**src/rtl/sail_div_pkg.sv**
```systemverilog
// ============================================================================
// Module : sail_div_pkg
// Brief  : Shared op encodings, FSM states and constants for the sail divider.
// Rev    : 1.0  initial release
// ============================================================================
`default_nettype none

package sail_div_pkg;

  localparam int DIV_WIDTH = 32;

  localparam logic [1:0] DIV_OP_DIV  = 2'b00;
  localparam logic [1:0] DIV_OP_DIVU = 2'b01;
  localparam logic [1:0] DIV_OP_REM  = 2'b10;
  localparam logic [1:0] DIV_OP_REMU = 2'b11;

  typedef enum logic [1:0] {
    DIV_IDLE = 2'd0,
    DIV_CALC = 2'd1,
    DIV_FIX  = 2'd2,
    DIV_DONE = 2'd3
  } div_state_e;

  localparam logic [DIV_WIDTH-1:0] DIV_ZERO_Q       = {DIV_WIDTH{1'b1}};
  localparam logic [DIV_WIDTH-1:0] DIV_OVF_DIVIDEND = {1'b1, {(DIV_WIDTH-1){1'b0}}};

endpackage

`default_nettype wire

```
**src/rtl/sail_iter_divider_if.sv**
```systemverilog
// ============================================================================
// Module : sail_iter_divider_if
// Brief  : Start/done handshake and operand/result bus of the iterative divider.
// Rev    : 1.0  initial release
// ============================================================================
`default_nettype none

interface sail_iter_divider_if #(
  parameter int WIDTH = 32
);
  logic             start_i;
  logic [1:0]       op_i;
  logic [WIDTH-1:0] dividend_i;
  logic [WIDTH-1:0] divisor_i;
  logic             busy_o;
  logic             done_o;
  logic [WIDTH-1:0] result_o;

  modport master (
    output start_i, op_i, dividend_i, divisor_i,
    input  busy_o, done_o, result_o
  );

  modport slave (
    input  start_i, op_i, dividend_i, divisor_i,
    output busy_o, done_o, result_o
  );
endinterface

`default_nettype wire

```
**src/rtl/sail_div_step.sv**
```systemverilog
// ============================================================================
// Module : sail_div_step
// Brief  : One restoring shift-subtract iteration; purely combinational.
// Rev    : 1.0  initial release
// ============================================================================
`default_nettype none

module sail_div_step #(
  parameter int WIDTH = 32
) (
  input  logic [WIDTH:0]   rem_i,
  input  logic [WIDTH-1:0] quo_i,
  input  logic [WIDTH-1:0] divisor_i,
  output logic [WIDTH:0]   rem_o,
  output logic [WIDTH-1:0] quo_o
);

  logic [WIDTH+1:0] w_shifted;
  logic [WIDTH+1:0] w_diff;
  logic             w_borrow;

  // The sign bit of the widened difference is the trial-subtract borrow.
  always_comb begin
    w_shifted = {rem_i, quo_i[WIDTH-1]};
    w_diff    = w_shifted - {2'b00, divisor_i};
    w_borrow  = w_diff[WIDTH+1];
    if (w_borrow) begin
      rem_o = w_shifted[WIDTH:0];
      quo_o = {quo_i[WIDTH-2:0], 1'b0};
    end else begin
      rem_o = w_diff[WIDTH:0];
      quo_o = {quo_i[WIDTH-2:0], 1'b1};
    end
  end

endmodule

`default_nettype wire

```
**src/rtl/sail_iter_divider.sv**
```systemverilog
// ============================================================================
// Module : sail_iter_divider
// Brief  : Multi-cycle RV32M DIV/DIVU/REM/REMU divider, one quotient bit/cycle.
// Rev    : 1.0  initial release
// ============================================================================
`default_nettype none

module sail_iter_divider
  import sail_div_pkg::*;
#(
  parameter int WIDTH = DIV_WIDTH
) (
  input  logic               clk,
  input  logic               reset,
  sail_iter_divider_if.slave bus
);

  localparam int                  CNT_W    = $clog2(WIDTH);
  localparam logic [CNT_W-1:0]    c_LAST   = CNT_W'(WIDTH - 1);
  localparam logic [WIDTH-1:0]    c_ZERO_Q = {WIDTH{1'b1}};
  localparam logic [WIDTH-1:0]    c_OVF    = {1'b1, {(WIDTH-1){1'b0}}};

  div_state_e       state_q, state_d;
  logic [1:0]       op_q, op_d;
  logic             sign_a_q, sign_a_d;
  logic             sign_b_q, sign_b_d;
  logic [WIDTH:0]   rem_q, rem_d;
  logic [WIDTH-1:0] quo_q, quo_d;
  logic [WIDTH-1:0] dvs_q, dvs_d;
  logic [CNT_W-1:0] count_q, count_d;
  logic [WIDTH-1:0] result_q, result_d;

  logic [WIDTH:0]   w_step_rem;
  logic [WIDTH-1:0] w_step_quo;
  logic             w_signed_in;
  logic             w_neg_a;
  logic             w_neg_b;
  logic             w_signed_q;
  logic [WIDTH-1:0] w_quo_fix;
  logic [WIDTH-1:0] w_rem_fix;

  sail_div_step #(
    .WIDTH (WIDTH)
  ) u_step (
    .rem_i     (rem_q),
    .quo_i     (quo_q),
    .divisor_i (dvs_q),
    .rem_o     (w_step_rem),
    .quo_o     (w_step_quo)
  );

  always_ff @(posedge clk) begin
    if (reset) begin
      state_q  <= DIV_IDLE;
      op_q     <= 2'b00;
      sign_a_q <= 1'b0;
      sign_b_q <= 1'b0;
      rem_q    <= '0;
      quo_q    <= '0;
      dvs_q    <= '0;
      count_q  <= '0;
      result_q <= '0;
    end else begin
      state_q  <= state_d;
      op_q     <= op_d;
      sign_a_q <= sign_a_d;
      sign_b_q <= sign_b_d;
      rem_q    <= rem_d;
      quo_q    <= quo_d;
      dvs_q    <= dvs_d;
      count_q  <= count_d;
      result_q <= result_d;
    end
  end

  // Signed ops are those with op[0] clear (DIV, REM); magnitudes are loaded for them.
  always_comb begin
    w_signed_in = ~bus.op_i[0];
    w_neg_a     = w_signed_in & bus.dividend_i[WIDTH-1];
    w_neg_b     = w_signed_in & bus.divisor_i[WIDTH-1];
    w_signed_q  = ~op_q[0];
    w_quo_fix   = (w_signed_q & (sign_a_q ^ sign_b_q)) ? -quo_q : quo_q;
    w_rem_fix   = (w_signed_q & sign_a_q) ? -rem_q[WIDTH-1:0] : rem_q[WIDTH-1:0];
  end

  always_comb begin
    state_d  = state_q;
    op_d     = op_q;
    sign_a_d = sign_a_q;
    sign_b_d = sign_b_q;
    rem_d    = rem_q;
    quo_d    = quo_q;
    dvs_d    = dvs_q;
    count_d  = count_q;
    result_d = result_q;

    unique case (state_q)
      DIV_IDLE: begin
        if (bus.start_i) begin
          op_d     = bus.op_i;
          sign_a_d = bus.dividend_i[WIDTH-1];
          sign_b_d = bus.divisor_i[WIDTH-1];
          quo_d    = w_neg_a ? -bus.dividend_i : bus.dividend_i;
          dvs_d    = w_neg_b ? -bus.divisor_i : bus.divisor_i;
          rem_d    = '0;
          count_d  = '0;
          if (bus.divisor_i == '0) begin
            result_d = bus.op_i[1] ? bus.dividend_i : c_ZERO_Q;
            state_d  = DIV_DONE;
          end else if (w_signed_in && (bus.dividend_i == c_OVF) &&
                       (bus.divisor_i == {WIDTH{1'b1}})) begin
            result_d = bus.op_i[1] ? '0 : c_OVF;
            state_d  = DIV_DONE;
          end else begin
            state_d  = DIV_CALC;
          end
        end
      end
      DIV_CALC: begin
        rem_d   = w_step_rem;
        quo_d   = w_step_quo;
        count_d = count_q + 1'b1;
        if (count_q == c_LAST) begin
          state_d = DIV_FIX;
        end
      end
      DIV_FIX: begin
        result_d = op_q[1] ? w_rem_fix : w_quo_fix;
        state_d  = DIV_DONE;
      end
      DIV_DONE: begin
        state_d = DIV_IDLE;
      end
      default: begin
        state_d = DIV_IDLE;
      end
    endcase
  end

  assign bus.busy_o   = (state_q != DIV_IDLE);
  assign bus.done_o   = (state_q == DIV_DONE);
  assign bus.result_o = result_q;

endmodule

`default_nettype wire

```
**src/flat_wrapper.sv**
```systemverilog
// flat-port wrapper written by rule: the top's interface ports become plain ports
module sail_iter_divider_flat import sail_div_pkg::*;
#(
  parameter int WIDTH = DIV_WIDTH
)
  (clk, reset, bus_start_i, bus_op_i, bus_dividend_i, bus_divisor_i, bus_busy_o, bus_done_o, bus_result_o);
  sail_iter_divider_if #(.WIDTH(WIDTH)) bus_i ();
  input  logic clk;
  input  logic reset;
  input wire logic [$bits(bus_i.start_i)-1:0] bus_start_i;
  input wire logic [$bits(bus_i.op_i)-1:0] bus_op_i;
  input wire logic [$bits(bus_i.dividend_i)-1:0] bus_dividend_i;
  input wire logic [$bits(bus_i.divisor_i)-1:0] bus_divisor_i;
  output wire logic [$bits(bus_i.busy_o)-1:0] bus_busy_o;
  output wire logic [$bits(bus_i.done_o)-1:0] bus_done_o;
  output wire logic [$bits(bus_i.result_o)-1:0] bus_result_o;
  assign bus_i.start_i = bus_start_i;
  assign bus_i.op_i = bus_op_i;
  assign bus_i.dividend_i = bus_dividend_i;
  assign bus_i.divisor_i = bus_divisor_i;
  assign bus_busy_o = bus_i.busy_o;
  assign bus_done_o = bus_i.done_o;
  assign bus_result_o = bus_i.result_o;
  sail_iter_divider #(.WIDTH(WIDTH)) u_core (.clk(clk), .reset(reset), .bus(bus_i));
endmodule
```
**config.mk**
```make
export PLATFORM = asap7
export DESIGN_NAME = sail_iter_divider_flat
export DESIGN_NICKNAME = d
export VERILOG_FILES = /design/src/rtl/sail_div_pkg.sv /design/src/rtl/sail_iter_divider_if.sv /design/src/rtl/sail_div_step.sv /design/src/rtl/sail_iter_divider.sv /design/src/flat_wrapper.sv
export SDC_FILE = /design/constraint.sdc
export NUM_CORES = 1
export LEC_CHECK = 0
export BUFFER_PORTS_ARGS = -buffer_cell BUFx2_ASAP7_75t_R
export CORE_MARGIN = 1.5
export CORE_UTILIZATION = 44
export CORNER = WC
export DETAILED_ROUTE_END_ITERATION = 10
export GPL_TIMING_DRIVEN = 0
export MAX_ROUTING_LAYER = M5
export PLACE_DENSITY_LB_ADDON = 0.05
export SLEW_MARGIN = 20
export SYNTH_ARGS = -nofsm -noshare
export SYNTH_HDL_FRONTEND = slang
export SYNTH_SLANG_ARGS = --single-unit
```
**constraint.sdc**
```tcl
# times in ps, capacitances in fF
create_clock -name clk -period 1265 [get_ports clk]
set_clock_uncertainty 20 [all_clocks]
set_input_delay 253 -clock clk [delete_from_list [all_inputs] [get_ports clk]]
set_output_delay 253 -clock clk [all_outputs]
set_load 2 [all_outputs]
```
==> results of run 1 <==
-- per-stage QoR --
stage / setup slack, ps / utilization [%] / power [W]
after floorplan: 259.1 / - / 0.0002122
after global placement: 158.0 / 47.22 / 0.0002300
after detailed placement: 154.9 / 47.22 / 0.0002303
after CTS: 292.5 / 48.56 / 0.0003381
after global routing: 269.8 / 48.56 / 0.0003469
final: 276.2 / 48.56 / 0.0003371
-- worst max-delay path, cell delays in order --
cell and delay, ps:
BUFx2 37, OR5x1 84, OR5x1 88, OR2x2 50, OR4x1 59, BUFx2 47
OR3x1 61, OR5x1 113, NOR2x1 40, AND2x2 44, BUFx2 55, OA21x2 42
AO21x1 25, OA211x2 38, BUFx2 26
-- final cells by class --
| type | count | area (um^2) | area share [%] |
|---|---|---|---|
| Multi-Input combinational cell | 1135 | 126.8 | 63.32 |
| Buffer | 147 | 11.14 | 5.564 |
| Clock inverter | 1 | 0.07290 | 0.03641 |
| Tap cell | 150 | 4.374 | 2.185 |
| Timing Repair Buffer | 101 | 7.363 | 3.678 |
| Clock buffer | 30 | 5.453 | 2.724 |
| Sequential cell | 140 | 40.82 | 20.39 |
| Inverter | 96 | 4.199 | 2.097 |
-- metal layers --
metal / GRT usage, % / wire (um)
M2: 25.38 / 2111
M3: 22.36 / 2487
M4: 2.058 / 311
M5: 1.668 / 64
M6: - / 0
M7: - / 0
-- cells by family (layout without fill, tap and decap cells) --
logic type / count (synthesis) / count (layout) / synth area share [%]
XOR/XNOR: 185 / 185 / 16.22
AND/OR/NAND/NOR: 491 / 491 / 23.96
adder cells (fa/ha/maj): 21 / 21 / 1.546
buffers and inverters: 243 / 375 / 8.384
flip-flops: 140 / 140 / 22.32
AO/OA/AOI/OAI: 438 / 438 / 27.58
-- report_power, final --
group / total [W] / internal [W] / switching, W
Clock: 0.000109 / 0.0000681 / 0.0000412
Combinational: 0.000111 / 0.0000587 / 0.0000498
Sequential: 0.000117 / 0.000110 / 0.00000634
Total: 0.000337 / 0.000237 / 0.0000974
-- state kept, by name, indices dropped and copies added, names as in the netlist --
name / flops
u_core.count_q: 5
u_core.dvs_q: 32
u_core.op_q: 2
u_core.bus.result_o: 32
u_core.sign_b_q: 1
u_core.quo_q: 32
u_core.rem_q: 33
u_core.sign_a_q: 1
u_core.state_q: 2
-- layout by cell type (no fill, tap or decap), types with 69 or more instances in the layout --
master	Yosys	final
AND3x1	76	76
NAND2x1	102	102
AO21x1	119	119
XNOR2x2	144	144
INVx1	96	96
OR3x1	69	69
AND2x2	113	113
OA21x2	98	98
OA211x2	81	81
DFFHQNx1	140	140
BUFx2	132	234
-- worst paths after layout --
kind / from / to / slack (ps) / depth (start not counted)
max: bus_divisor_i[1] / u_core.bus.result_o[9] / 276 / 15
min: u_core.bus.result_o[14] / u_core.bus.result_o[14] / 74 / 1
max reg2reg: u_core.rem_q[0] / u_core.bus.result_o[25] / 458 / 13
min reg2reg: u_core.bus.result_o[14] / u_core.bus.result_o[14] / 74 / 1
==> summary.md, run 1 <==
| Metric | Value |
|---|---|
| Global-route wire length before repair | `7.281 mm` |
| Post-Route WL | `4.974 mm` |
| CTS Buf Count | `17` |
| Leakage power summed over all cells | `2819 nW` |
| Number of unique standard cell types used by synthesis | `38` |
| Total overflow reported by the global router | `0` |
| Synth Flop Type | `DFFHQNx1` |
| Synthesis-stage register bit count | `140` |
| # clock sinks | `140` |
| Synthesized instance count | `1518` |
| Final net count | `1708` |
| Leading cell type by number of instances after synthesis | `XNOR2x2` |
| Routability-driven placement congestion ratio | `0.6535` |
| Fmax | `1.011 GHz` |
| Required @ worst endpoint | `1348 ps` |
| Post_cts resized | `0` |
| Maximum vdd ir drop | `665.2 uV` |
| Num ports | `103` |
| Post-route worst hold slack | `74.27 ps` |
| Area post-placement | `194.7 um^2` |
| DR vias/cell | `7.798` |
| Reported max-cap violation count | `0` |
| Slew at the pin with the worst max-slew slack | `187.8 ps` |
| Category of the critical setup timing path | `in -> reg` |
| Fill cells | `2247` |
| Cell Count Post-Placement | `1769` |
| Final hold viol count | `0` |
| Non-filler cells, final | `1800` |
| Final cell area excluding filler cells | `200.2 um^2` |
| Number of slew-limit violations in the final report | `0` |
| DP HPWL | `4.068 mm` |
| Number of rows in the core area | `75` |
| Insertion delay to the later sink of the worst-skew pair | `131 ps` |
| Number of port buffers | `101` |
| Status | `complete, no violations` |
| Mean post-synth cell area | `0.1205 um^2` |
| Die outline width | `23.39 um` |
| Depth of the CTS H-tree | `4` |
| Synthesis-to-layout area growth | `9.437%` |
| CTS root buf | `BUFx4` |
| Drt pass-1 iters | `4` |
| TritonCTS clock tree | `done` |
| Drc violations | `0` |
| Setup Viol. Count Final | `0` |
| Commonest cells in the synthesized netlist | `144 x XNOR2x2, 140 x DFFHQNx1, 132 x BUFx2` |
| Number of global-route vias before repair | `12180` |
| Total nets after synthesis | `1588` |
| Syn. warnings | `1` |
| Drt initial violations | `332` |
| Full die area | `547.1 um^2` |
| Cell type with the largest total area after synthesis | `DFFHQNx1` |
| Cell types with the largest area share after synthesis | `DFFHQNx1 22%, XNOR2x2 13%, AO21x1 5.7%, OA21x2 5.5%, AND2x2 5.4%` |
| Starting density of the core | `44.37%` |
| Antenna Nets Post-Route | `0` |
| Clock transition time at the flip-flop clock pins of the worst setup and hold paths | `23 ps` |
| Pin count of the biggest net entering global routing | `17` |
| CTS Hold Bufs | `0` |
| Share of cells above drive strength 1 | `52.12%` |
| Detailed-route wire length per cell | `2.763 um` |
| Synth Cell Area | `182.9 um^2` |
| Count of inserted antenna diode cells | `0` |
| Worst path arrival time | `1071 ps` |
| Sequential cell area fraction in the yosys report | `22.32%` |
| Bufs on Longest Clock Path | `2` |
| Core area | `412.3 um^2` |
| Max-Slew Margin vs Limit | `41.30%` |
| Min-Delay Path Class | `reg -> reg` |
| Final worst path period share | `78.16%` |
| Die boundary height | `23.39 um` |
| Final TNS setup | `0 ps` |
| Post-CTS setup buffer count | `0` |
| Power density over the cells | `1684 nW/um^2` |
| Sort of element at the start of the critical path | `primary input` |
| Via count of the routed design | `14040` |
| Minimum clock period after layout | `988.8 ps` |
| Fraction of post-synthesis cell area in the top cell type by area | `22.32%` |
| Share of flip-flops with an asynchronous set or reset after synthesis | `0%` |
| Unrepaired setup endpoints after global routing | `no` |
| Overall global routing resource usage | `13.89%` |
| Critical path peak fanout | `10` |
| Critical path capture point type | `flop` |
No activity file was read; power rests on OpenSTA's default activity.
==> run 2, diff against run 1 <==
--- a/config.mk
+++ b/config.mk
@@ -5,6 +5,7 @@
 export SDC_FILE = /design/constraint.sdc
 export NUM_CORES = 1
 export LEC_CHECK = 0
+export ABC_AREA = 1
 export BUFFER_PORTS_ARGS = -buffer_cell BUFx2_ASAP7_75t_R
 export CORE_MARGIN = 1.5
 export CORE_UTILIZATION = 44
==> constraint.sdc (replaced) <==
# times in ps, capacitances in fF
create_clock -name clk -period 890 [get_ports clk]
set_clock_uncertainty 20 [all_clocks]
set_input_delay 178 -clock clk [delete_from_list [all_inputs] [get_ports clk]]
set_output_delay 178 -clock clk [all_outputs]
set_load 2 [all_outputs]
==> summary.md, run 2 <==
| Metric | Value |
|---|---|
| Highest-count cells in the layout ignoring fill and taps | `265 x INVx1, 205 x AOI21x1, 197 x NOR2x1, 188 x NAND2x1, 174 x BUFx2` |
| Worst path arrival time | `826 ps (-245 ps)` |
| Number of cell instances on the worst register-to-register path | `16 (+3)` |
| Max FFs per register | `33 (unchanged)` |
| Synthesis-to-layout area growth | `9.141%` |
| DP HPWL | `5.156 mm (+27%)` |
| Num ports | `103 (unchanged)` |
| Cell Count Post-Placement | `2241 (+27%)` |
| Critical path capture point type | `flop` |
| Portion of total power attributed to sequential cells | `15.6% (-19 points)` |
| Commonest cells in the synthesized netlist | `265 x INVx1, 205 x AOI21x1, 197 x NOR2x1` |
| Min-delay src | `u_core.bus.result_o[2]` |
| Launch instance of the worst register-to-register path | `u_core.quo_q[31]` |
| Die outline width | `25.30 um (+8.2%)` |
| Most frequent standard cell in the layout excluding fill and tap cells | `INVx1` |
| Fmax | `1.328 GHz` |
| Category of the critical setup timing path | `reg -> reg` |
| Min-Delay Path Class | `reg -> reg` |
| M2 WL | `2.722 mm (+29%)` |
| Cell internal power dissipation | `0.0007288 W (+210%)` |
| Cell count of the worst hold path | `2 (+1)` |
| Bufs on Longest Clock Path | `2 (unchanged)` |
| Insertion delay to the later sink of the worst-skew pair | `124 ps (-7 ps)` |
| Switching share of power | `48.96% (+20 points)` |
| TritonCTS clock tree | `done` |
| Share of the synthesized area in compound gates (AO/OA/AOI/OAI) | `33.64% (+6.1 points)` |
| Adder-cell share of the synthesized area | `0.2732% (-1.3 points)` |
| Leading cell type by number of instances after synthesis | `INVx1` |
| # clock sinks | `140 (unchanged)` |
| Setup slack of the worst register-to-register path | `137 ps (-321 ps)` |
| Total overflow reported by the global router | `0 (unchanged)` |
| Global-route wire length before repair | `8.948 mm (+23%)` |
| Mean post-synth cell area | `0.1107 um^2 (-8.1%)` |
| Setup Viol. Count Final | `0 (unchanged)` |
| Final hold viol count | `0 (unchanged)` |
| Detailed-route wire length per cell | `2.698 um (-2.4%)` |
| Pin count of the biggest net entering global routing | `17 (unchanged)` |
| Synthesized-area fraction occupied by and/or/nand/nor cells | `28.83% (+4.9 points)` |
| Clock transition time at the flip-flop clock pins of the worst setup and hold paths | `20 ps (-3 ps)` |
| Drc violations | `0 (unchanged)` |
| Clock network fraction of total power | `15.0% (-18 points)` |
| Core area | `492.6 um^2 (+19%)` |
| Leakage power summed over all cells | `3141 nW (+11%)` |
| Starting density of the core | `44.43% (+0.055 points)` |
| Number of rows in the core area | `82 (+9.3%)` |
| Drt pass-1 iters | `4 (unchanged)` |
| Most flop-heavy register | `u_core.rem_q` |
| Share of cells above drive strength 1 | `29.11% (-23 points)` |
| Unrepaired setup endpoints after global routing | `no` |
| DR vias/cell | `7.540 (-3.3%)` |
| CTS root buf | `BUFx8` |
| Routability-driven placement congestion ratio | `0.6712 (+2.7%)` |
| Cell type with the largest total area after synthesis | `DFFHQNx1` |
| Share of flip-flops with an asynchronous set or reset after synthesis | `0% (unchanged)` |
| Number of global-route vias before repair | `15420 (+27%)` |
| Post-CTS setup buffer count | `0 (unchanged)` |
| Power density over the cells | `6003 nW/um^2 (+260%)` |
| Synth Cell Area | `218.8 um^2 (+20%)` |
| Critical path peak fanout | `10 (unchanged)` |
| CTS Buf Count | `17 (unchanged)` |
| Via count of the routed design | `17140 (+22%)` |
| Minimum clock period after layout | `752.9 ps` |
| Die boundary height | `25.30 um (+8.2%)` |
| Slew at the pin with the worst max-slew slack | `190.2 ps (+2.397 ps)` |
| Final TNS setup | `0 ps (unchanged)` |
| Post-Route WL | `6.133 mm (+23%)` |
| M4 wirelength from detailed routing | `406 um (+31%)` |
| Number of port buffers | `100 (-0.99%)` |
| Worst R2R End | `u_core.rem_q[8]` |
| Xor and xnor fraction of the mapped netlist area | `7.828% (-8.4 points)` |
| Number of slew-limit violations in the final report | `0 (unchanged)` |
| Depth of the CTS H-tree | `4 (unchanged)` |
| Sequential cell area fraction in the yosys report | `18.65% (-3.7 points)` |
| Antenna Nets Post-Route | `0 (unchanged)` |
| Dominant combinational cell family by area after synthesis | `compound AO/OA/AOI/OAI gates` |
| M3 WL post-DR | `2.847 mm (+14%)` |
| Number of unique standard cell types used by synthesis | `48 (+26%)` |
| Status | `complete, no violations` |
| Maximum vdd ir drop | `3517 uV (+430%)` |
| Synthesized instance count | `1977 (+30%)` |
| Drt initial violations | `252 (-24%)` |
| Total nets after synthesis | `2047 (+29%)` |
| CTS Hold Bufs | `0 (unchanged)` |
| Synth Flop Type | `DFFHQNx1` |
| Non-filler cells, final | `2273 (+26%)` |
| Comb pwr share | `69.4% (+37 points)` |
| End of the worst hold path | `u_core.bus.result_o[2]` |
| Final net count | `2166 (+27%)` |
| Required @ worst endpoint | `963 ps (-384 ps)` |
| Reported max-cap violation count | `0 (unchanged)` |
| Post_cts resized | `0 (unchanged)` |
| Sort of element at the start of the critical path | `flop` |
| Count of inserted antenna diode cells | `0 (unchanged)` |
| Fraction of post-synthesis cell area in the top cell type by area | `18.65% (-3.7 points)` |
| Cell types with the largest area share after synthesis | `DFFHQNx1 19%, AOI21x1 11%, OAI21x1 8.8%, NOR2x1 7.9%, NAND2x1 7.5%` |
| Synthesis-stage register bit count | `140 (unchanged)` |
| Reported net switching power | `0.0007020 W (+620%)` |
| Max-Slew Margin vs Limit | `40.55% (-0.75 points)` |
| Overall global routing resource usage | `15.03% (+1.1 points)` |
| Syn. warnings | `1 (unchanged)` |
| Full die area | `640.1 um^2 (+17%)` |
| Final worst path period share | `84.60%` |
[run 2: cell count changes in the layout (fill, tap and decap cells not counted), moves of 60 or more]
cell,before,now
AOI21x1,18,205
BUFx2,234,174
INVx1,96,265
NAND2x1,102,188
NOR2x1,47,197
OA211x2,81,6
OAI21x1,26,165
XNOR2x2,144,15
[run 2: kinds of logic after synthesis]
group | after synthesis
flip-flops | 140
AND/OR/NAND/NOR | 646
adder cells (fa/ha/maj) | 4
buffers and inverters | 401
XOR/XNOR | 106
AO/OA/AOI/OAI | 680
[run 2: metal layers]
metal / vias to the layer above / part of all wire [%] / GRT usage [%]
M7: - / 0 / -
M6: 0 / 0 / -
M5: 0 / 2.5 / 2.658
M4: 129 / 6.6 / 2.429
M3: 758 / 46 / 21.96
M2: 9584 / 44 / 29.15
M1: 6667 / - / -
[run 2: worst max-delay path by stage]
stage                           from                      end  slack (ps)  depth (start not counted)
floorplan           bus_divisor_i[0]  u_core.bus.result_o[13]         195                         14
global placement    bus_divisor_i[0]  u_core.bus.result_o[13]          80                         15
detailed placement  bus_divisor_i[0]  u_core.bus.result_o[12]          77                         15
CTS                 u_core.quo_q[31]          u_core.rem_q[8]         142                         16
global route        u_core.quo_q[31]          u_core.rem_q[8]          98                         16
finish              u_core.quo_q[31]          u_core.rem_q[8]         137                         16
[run 2: area by class of cell]
type	instances	area [um^2]
Clock buffer	28	7.582
Fill cell	2822	253.7
Inverter	284	12.93
Buffer	117	10.64
Timing Repair Buffer	100	7.290
Multi-Input combinational cell	1436	154.4
Clock inverter	4	0.3499
Tap cell	164	4.782
Sequential cell	140	40.82
[run 2: per-stage QoR]
| stage | util (%) | hold WS, ps | instance area, um^2 | power (W) | worst slack (ps) |
|---|---|---|---|---|---|
| after floorplan | - | 74.80 | 218.8 | 0.001085 | 194.6 |
| after global placement | 46.88 | 77.27 | 230.9 | 0.001214 | 80.02 |
| after detailed placement | 46.88 | 77.24 | 230.9 | 0.001219 | 77.38 |
| after CTS | 48.49 | 75.84 | 238.9 | 0.001433 | 141.7 |
| after global routing | 48.49 | 75.65 | 238.9 | 0.001488 | 98.27 |
| final | 48.49 | 78.27 | 238.9 | 0.001434 | 137.1 |
[run 2: worst max-delay path: stages, from the launching register on]
cell      delay, ps
DFFHQNx1         72
BUFx2            55
INVx1            51
NOR2x1           33
FAx1             81
INVx1            37
OAI21x1          29
AOI21x1          23
OAI21x1          24
AOI21x1          33
AOI21x1          29
BUFx6f           47
INVx11           20
NAND2x2          52
BUFx12f          53
AOI22x1          21
AOI21x1          23
[run 2: power groups by stage]
| stage | Sequential, W | Clock [W] | Combinational (W) |
|---|---|---|---|
| floorplan | 0.000225 | 0 | 0.000860 |
| global placement | 0.000229 | 0 | 0.000986 |
| detailed placement | 0.000229 | 0 | 0.000990 |
| CTS | 0.000224 | 0.000216 | 0.000992 |
| global route | 0.000226 | 0.000222 | 0.00104 |
| finish | 0.000224 | 0.000215 | 0.000995 |
==> run 3, diff against run 2 <==
==> constraint.sdc (replaced) <==
# times in ps, capacitances in fF
create_clock -name clk -period 770 [get_ports clk]
set_clock_uncertainty 20 [all_clocks]
set_input_delay 154 -clock clk [delete_from_list [all_inputs] [get_ports clk]]
set_output_delay 154 -clock clk [all_outputs]
set_load 2 [all_outputs]
==> summary.md, run 3 (synthesis gave the netlist of run 2 again) <==
| Metric | Value |
|---|---|
| Core area | `492.6 um^2 (unchanged)` |
| Die boundary height | `25.30 um (unchanged)` |
| Required @ worst endpoint | `856 ps (-107 ps)` |
| Slew at the pin with the worst max-slew slack | `190.9 ps (+0.6330 ps)` |
| Final net count | `2169 (+0.14%)` |
| Depth of the CTS H-tree | `4 (unchanged)` |
| Num ports | `103 (unchanged)` |
| CP top delay family | `buffers and inverters` |
| Setup Viol. Count Final | `0 (unchanged)` |
| Portion of total power attributed to sequential cells | `15.6% (about the same)` |
| CTS Hold Bufs | `0 (unchanged)` |
| Min-Delay Path Class | `in -> reg` |
| Share of cells above drive strength 1 | `29.21% (+0.10 points)` |
| Overall global routing resource usage | `15.03% (unchanged)` |
| CTS Buf Count | `17 (unchanged)` |
| Most flop-heavy register | `u_core.rem_q` |
| Most used cell, CP | `AOI21x1` |
| CTS root buf | `BUFx8` |
| TritonCTS clock tree | `done` |
| Starting density of the core | `44.43% (unchanged)` |
| Max FFs per register | `33 (unchanged)` |
| Number of slew-limit violations in the final report | `0 (unchanged)` |
| Number of cell instances on the worst register-to-register path | `15 (-1)` |
| Power density over the cells | `6934 nW/um^2 (+15%)` |
| End of the worst hold path | `u_core.dvs_q[0]` |
| Crit path setup slack, layout | `46.79 ps (-90.27 ps)` |
| Fmax | `1.383 GHz (+4.1%)` |
| Synthesis-to-layout area growth | `9.247% (about the same)` |
| Pin count of the biggest net entering global routing | `17 (unchanged)` |
| Status | `complete, no violations` |
| Final TNS setup | `0 ps (unchanged)` |
| Insertion delay to the later sink of the worst-skew pair | `123 ps (about the same)` |
| Worst path cell trace | `BUFx2 > INVx1 > NOR2x1 > FAx1 > BUFx3 > AOI21x1 > OAI21x1 > AOI21x1 > OAI21x1 > NOR3x2 > NOR2x1 > BUFx3 > AOI21x1 > NAND2x1 > AOI21x1` |
| Max-Slew Margin vs Limit | `40.35% (-0.20 points)` |
| Comb pwr share | `69.4% (about the same)` |
| Bufs on Longest Clock Path | `2 (unchanged)` |
| Switching share of power | `48.94% (about the same)` |
| Maximum single-stage delay on the critical path | `72 ps (-9 ps)` |
| Dpl ws | `-18.62 ps (-96.00 ps)` |
| Cell internal power dissipation | `0.0008434 W (+16%)` |
| Unrepaired setup endpoints after global routing | `no` |
| Final worst path period share | `93.92% (+9.3 points)` |
| Critical path peak fanout | `10 (unchanged)` |
| Category of the critical setup timing path | `reg -> reg` |
| Leakage power summed over all cells | `3144 nW (+0.10%)` |
| Number of global-route vias before repair | `15420 (unchanged)` |
| Launch instance of the worst register-to-register path | `u_core.quo_q[31]` |
| Worst path arrival time | `810 ps (-17 ps)` |
| Full die area | `640.1 um^2 (unchanged)` |
| Cell count of the worst hold path | `2 (unchanged)` |
| # clock sinks | `140 (unchanged)` |
| Clock transition time at the flip-flop clock pins of the worst setup and hold paths | `20 ps (about the same)` |
| Reported net switching power | `0.0008112 W (+16%)` |
| Number of rows in the core area | `82 (unchanged)` |
| Drc violations | `0 (unchanged)` |
| Minimum clock period after layout | `723.2 ps (-29.73 ps)` |
| Total overflow reported by the global router | `0 (unchanged)` |
| Library cell contributing the largest single delay on the critical path | `DFFHQNx1` |
| Post_cts resized | `0 (unchanged)` |
| Post-Route WL | `6.135 mm (about the same)` |
| Sequential cell area | `40.82 um^2 (unchanged)` |
| Fill cells | `2825 (+0.11%)` |
| Number of port buffers | `100 (unchanged)` |
| Routability-driven placement congestion ratio | `0.6712 (unchanged)` |
| DR vias/cell | `7.575 (+0.47%)` |
| Reported max-cap violation count | `0 (unchanged)` |
| Drt pass-1 iters | `4 (unchanged)` |
| Critical path capture point type | `flop` |
| Via count of the routed design | `17240 (+0.60%)` |
| Die outline width | `25.30 um (unchanged)` |
| Min-delay src | `bus_divisor_i[0]` |
| Setup slack of the worst register-to-register path | `47 ps (-90 ps)` |
| Total buffers and inverters traversed by the critical path | `4 (-2)` |
| Final hold viol count | `0 (unchanged)` |
| Drt initial violations | `260 (+3.2%)` |
| Detailed-route wire length per cell | `2.696 um (about the same)` |
| Global-route wire length before repair | `8.948 mm (unchanged)` |
| Most frequent standard cell in the layout excluding fill and tap cells | `INVx1` |
| Worst R2R End | `u_core.rem_q[22]` |
| Clock network fraction of total power | `15.0% (about the same)` |
| Count of inserted antenna diode cells | `0 (unchanged)` |
| Highest-count cells in the layout ignoring fill and taps | `265 x INVx1, 205 x AOI21x1, 197 x NOR2x1, 188 x NAND2x1, 176 x BUFx2` |
| Sort of element at the start of the critical path | `flop` |
| Total area of multi-input combinational cells | `154.4 um^2 (unchanged)` |
| DP HPWL | `5.156 mm (unchanged)` |
| Maximum vdd ir drop | `4054 uV (+15%)` |
| Antenna Nets Post-Route | `0 (unchanged)` |
-- run 3: worst max path at each step --
stage / startpoint / to / slack [ps] / cells past startpoint
CTS: u_core.quo_q[31] / u_core.rem_q[8] / 22 / 16
floorplan: bus_divisor_i[0] / u_core.bus.result_o[13] / 99 / 14
global route: u_core.quo_q[31] / u_core.rem_q[8] / 13 / 16
finish: u_core.quo_q[31] / u_core.rem_q[22] / 47 / 15
global placement: bus_divisor_i[0] / u_core.bus.result_o[13] / -16 / 15
detailed placement: bus_divisor_i[0] / u_core.bus.result_o[12] / -19 / 15
-- run 3: power by group through the flow --
stage,Clock [W],Combinational (W),Sequential (W)
global route,0.000257,0.00120,0.000261
finish,0.000248,0.00115,0.000259
global placement,0,0.00114,0.000264
CTS,0.000250,0.00115,0.000259
floorplan,0,0.000994,0.000259
detailed placement,0,0.00114,0.000264
-- run 3: timing repair --
| item | 4_1_cts | 5_1_grt |
|---|---|---|
| setup endpoints to repair | 0 | 10 |
| setup buffers | 0 | 3 |
| endpoints found under the hold margin | 0 | 0 |
-- run 3: layer usage --
metal  vias up  GRT usage, %  wire length, um
M7           -             -                0
M6           0             -                0
M5           0         2.658              155
M4         130         2.429              400
M3         765         21.96             2848
M2        9673         29.15             2730
M1        6673             -                -
-- run 3: layout make-up --
cell class                      count  area share (%)
Clock inverter                      4          0.1464
Clock buffer                       28           3.171
Tap cell                          164           2.000
Buffer                            117           4.452
Multi-Input combinational cell   1436           64.60
Sequential cell                   140           17.08
Timing Repair Buffer              103           3.147
Inverter                          284           5.409
-- run 3: through the flow --
step	cell area, um^2	hold WS (ps)	instances	utilization, %	total power, W
6_report	239.1	57.13	2276	48.54	0.001658
4_1_cts	238.9	51.84	2273	48.49	0.001655
3_5_place_dp	230.9	77.24	2241	46.88	0.001409
5_1_grt	239.1	51.65	2276	48.54	0.001721
2_1_floorplan	218.8	74.80	1977	-	0.001254
3_3_place_gp	230.9	77.27	2241	46.88	0.001403
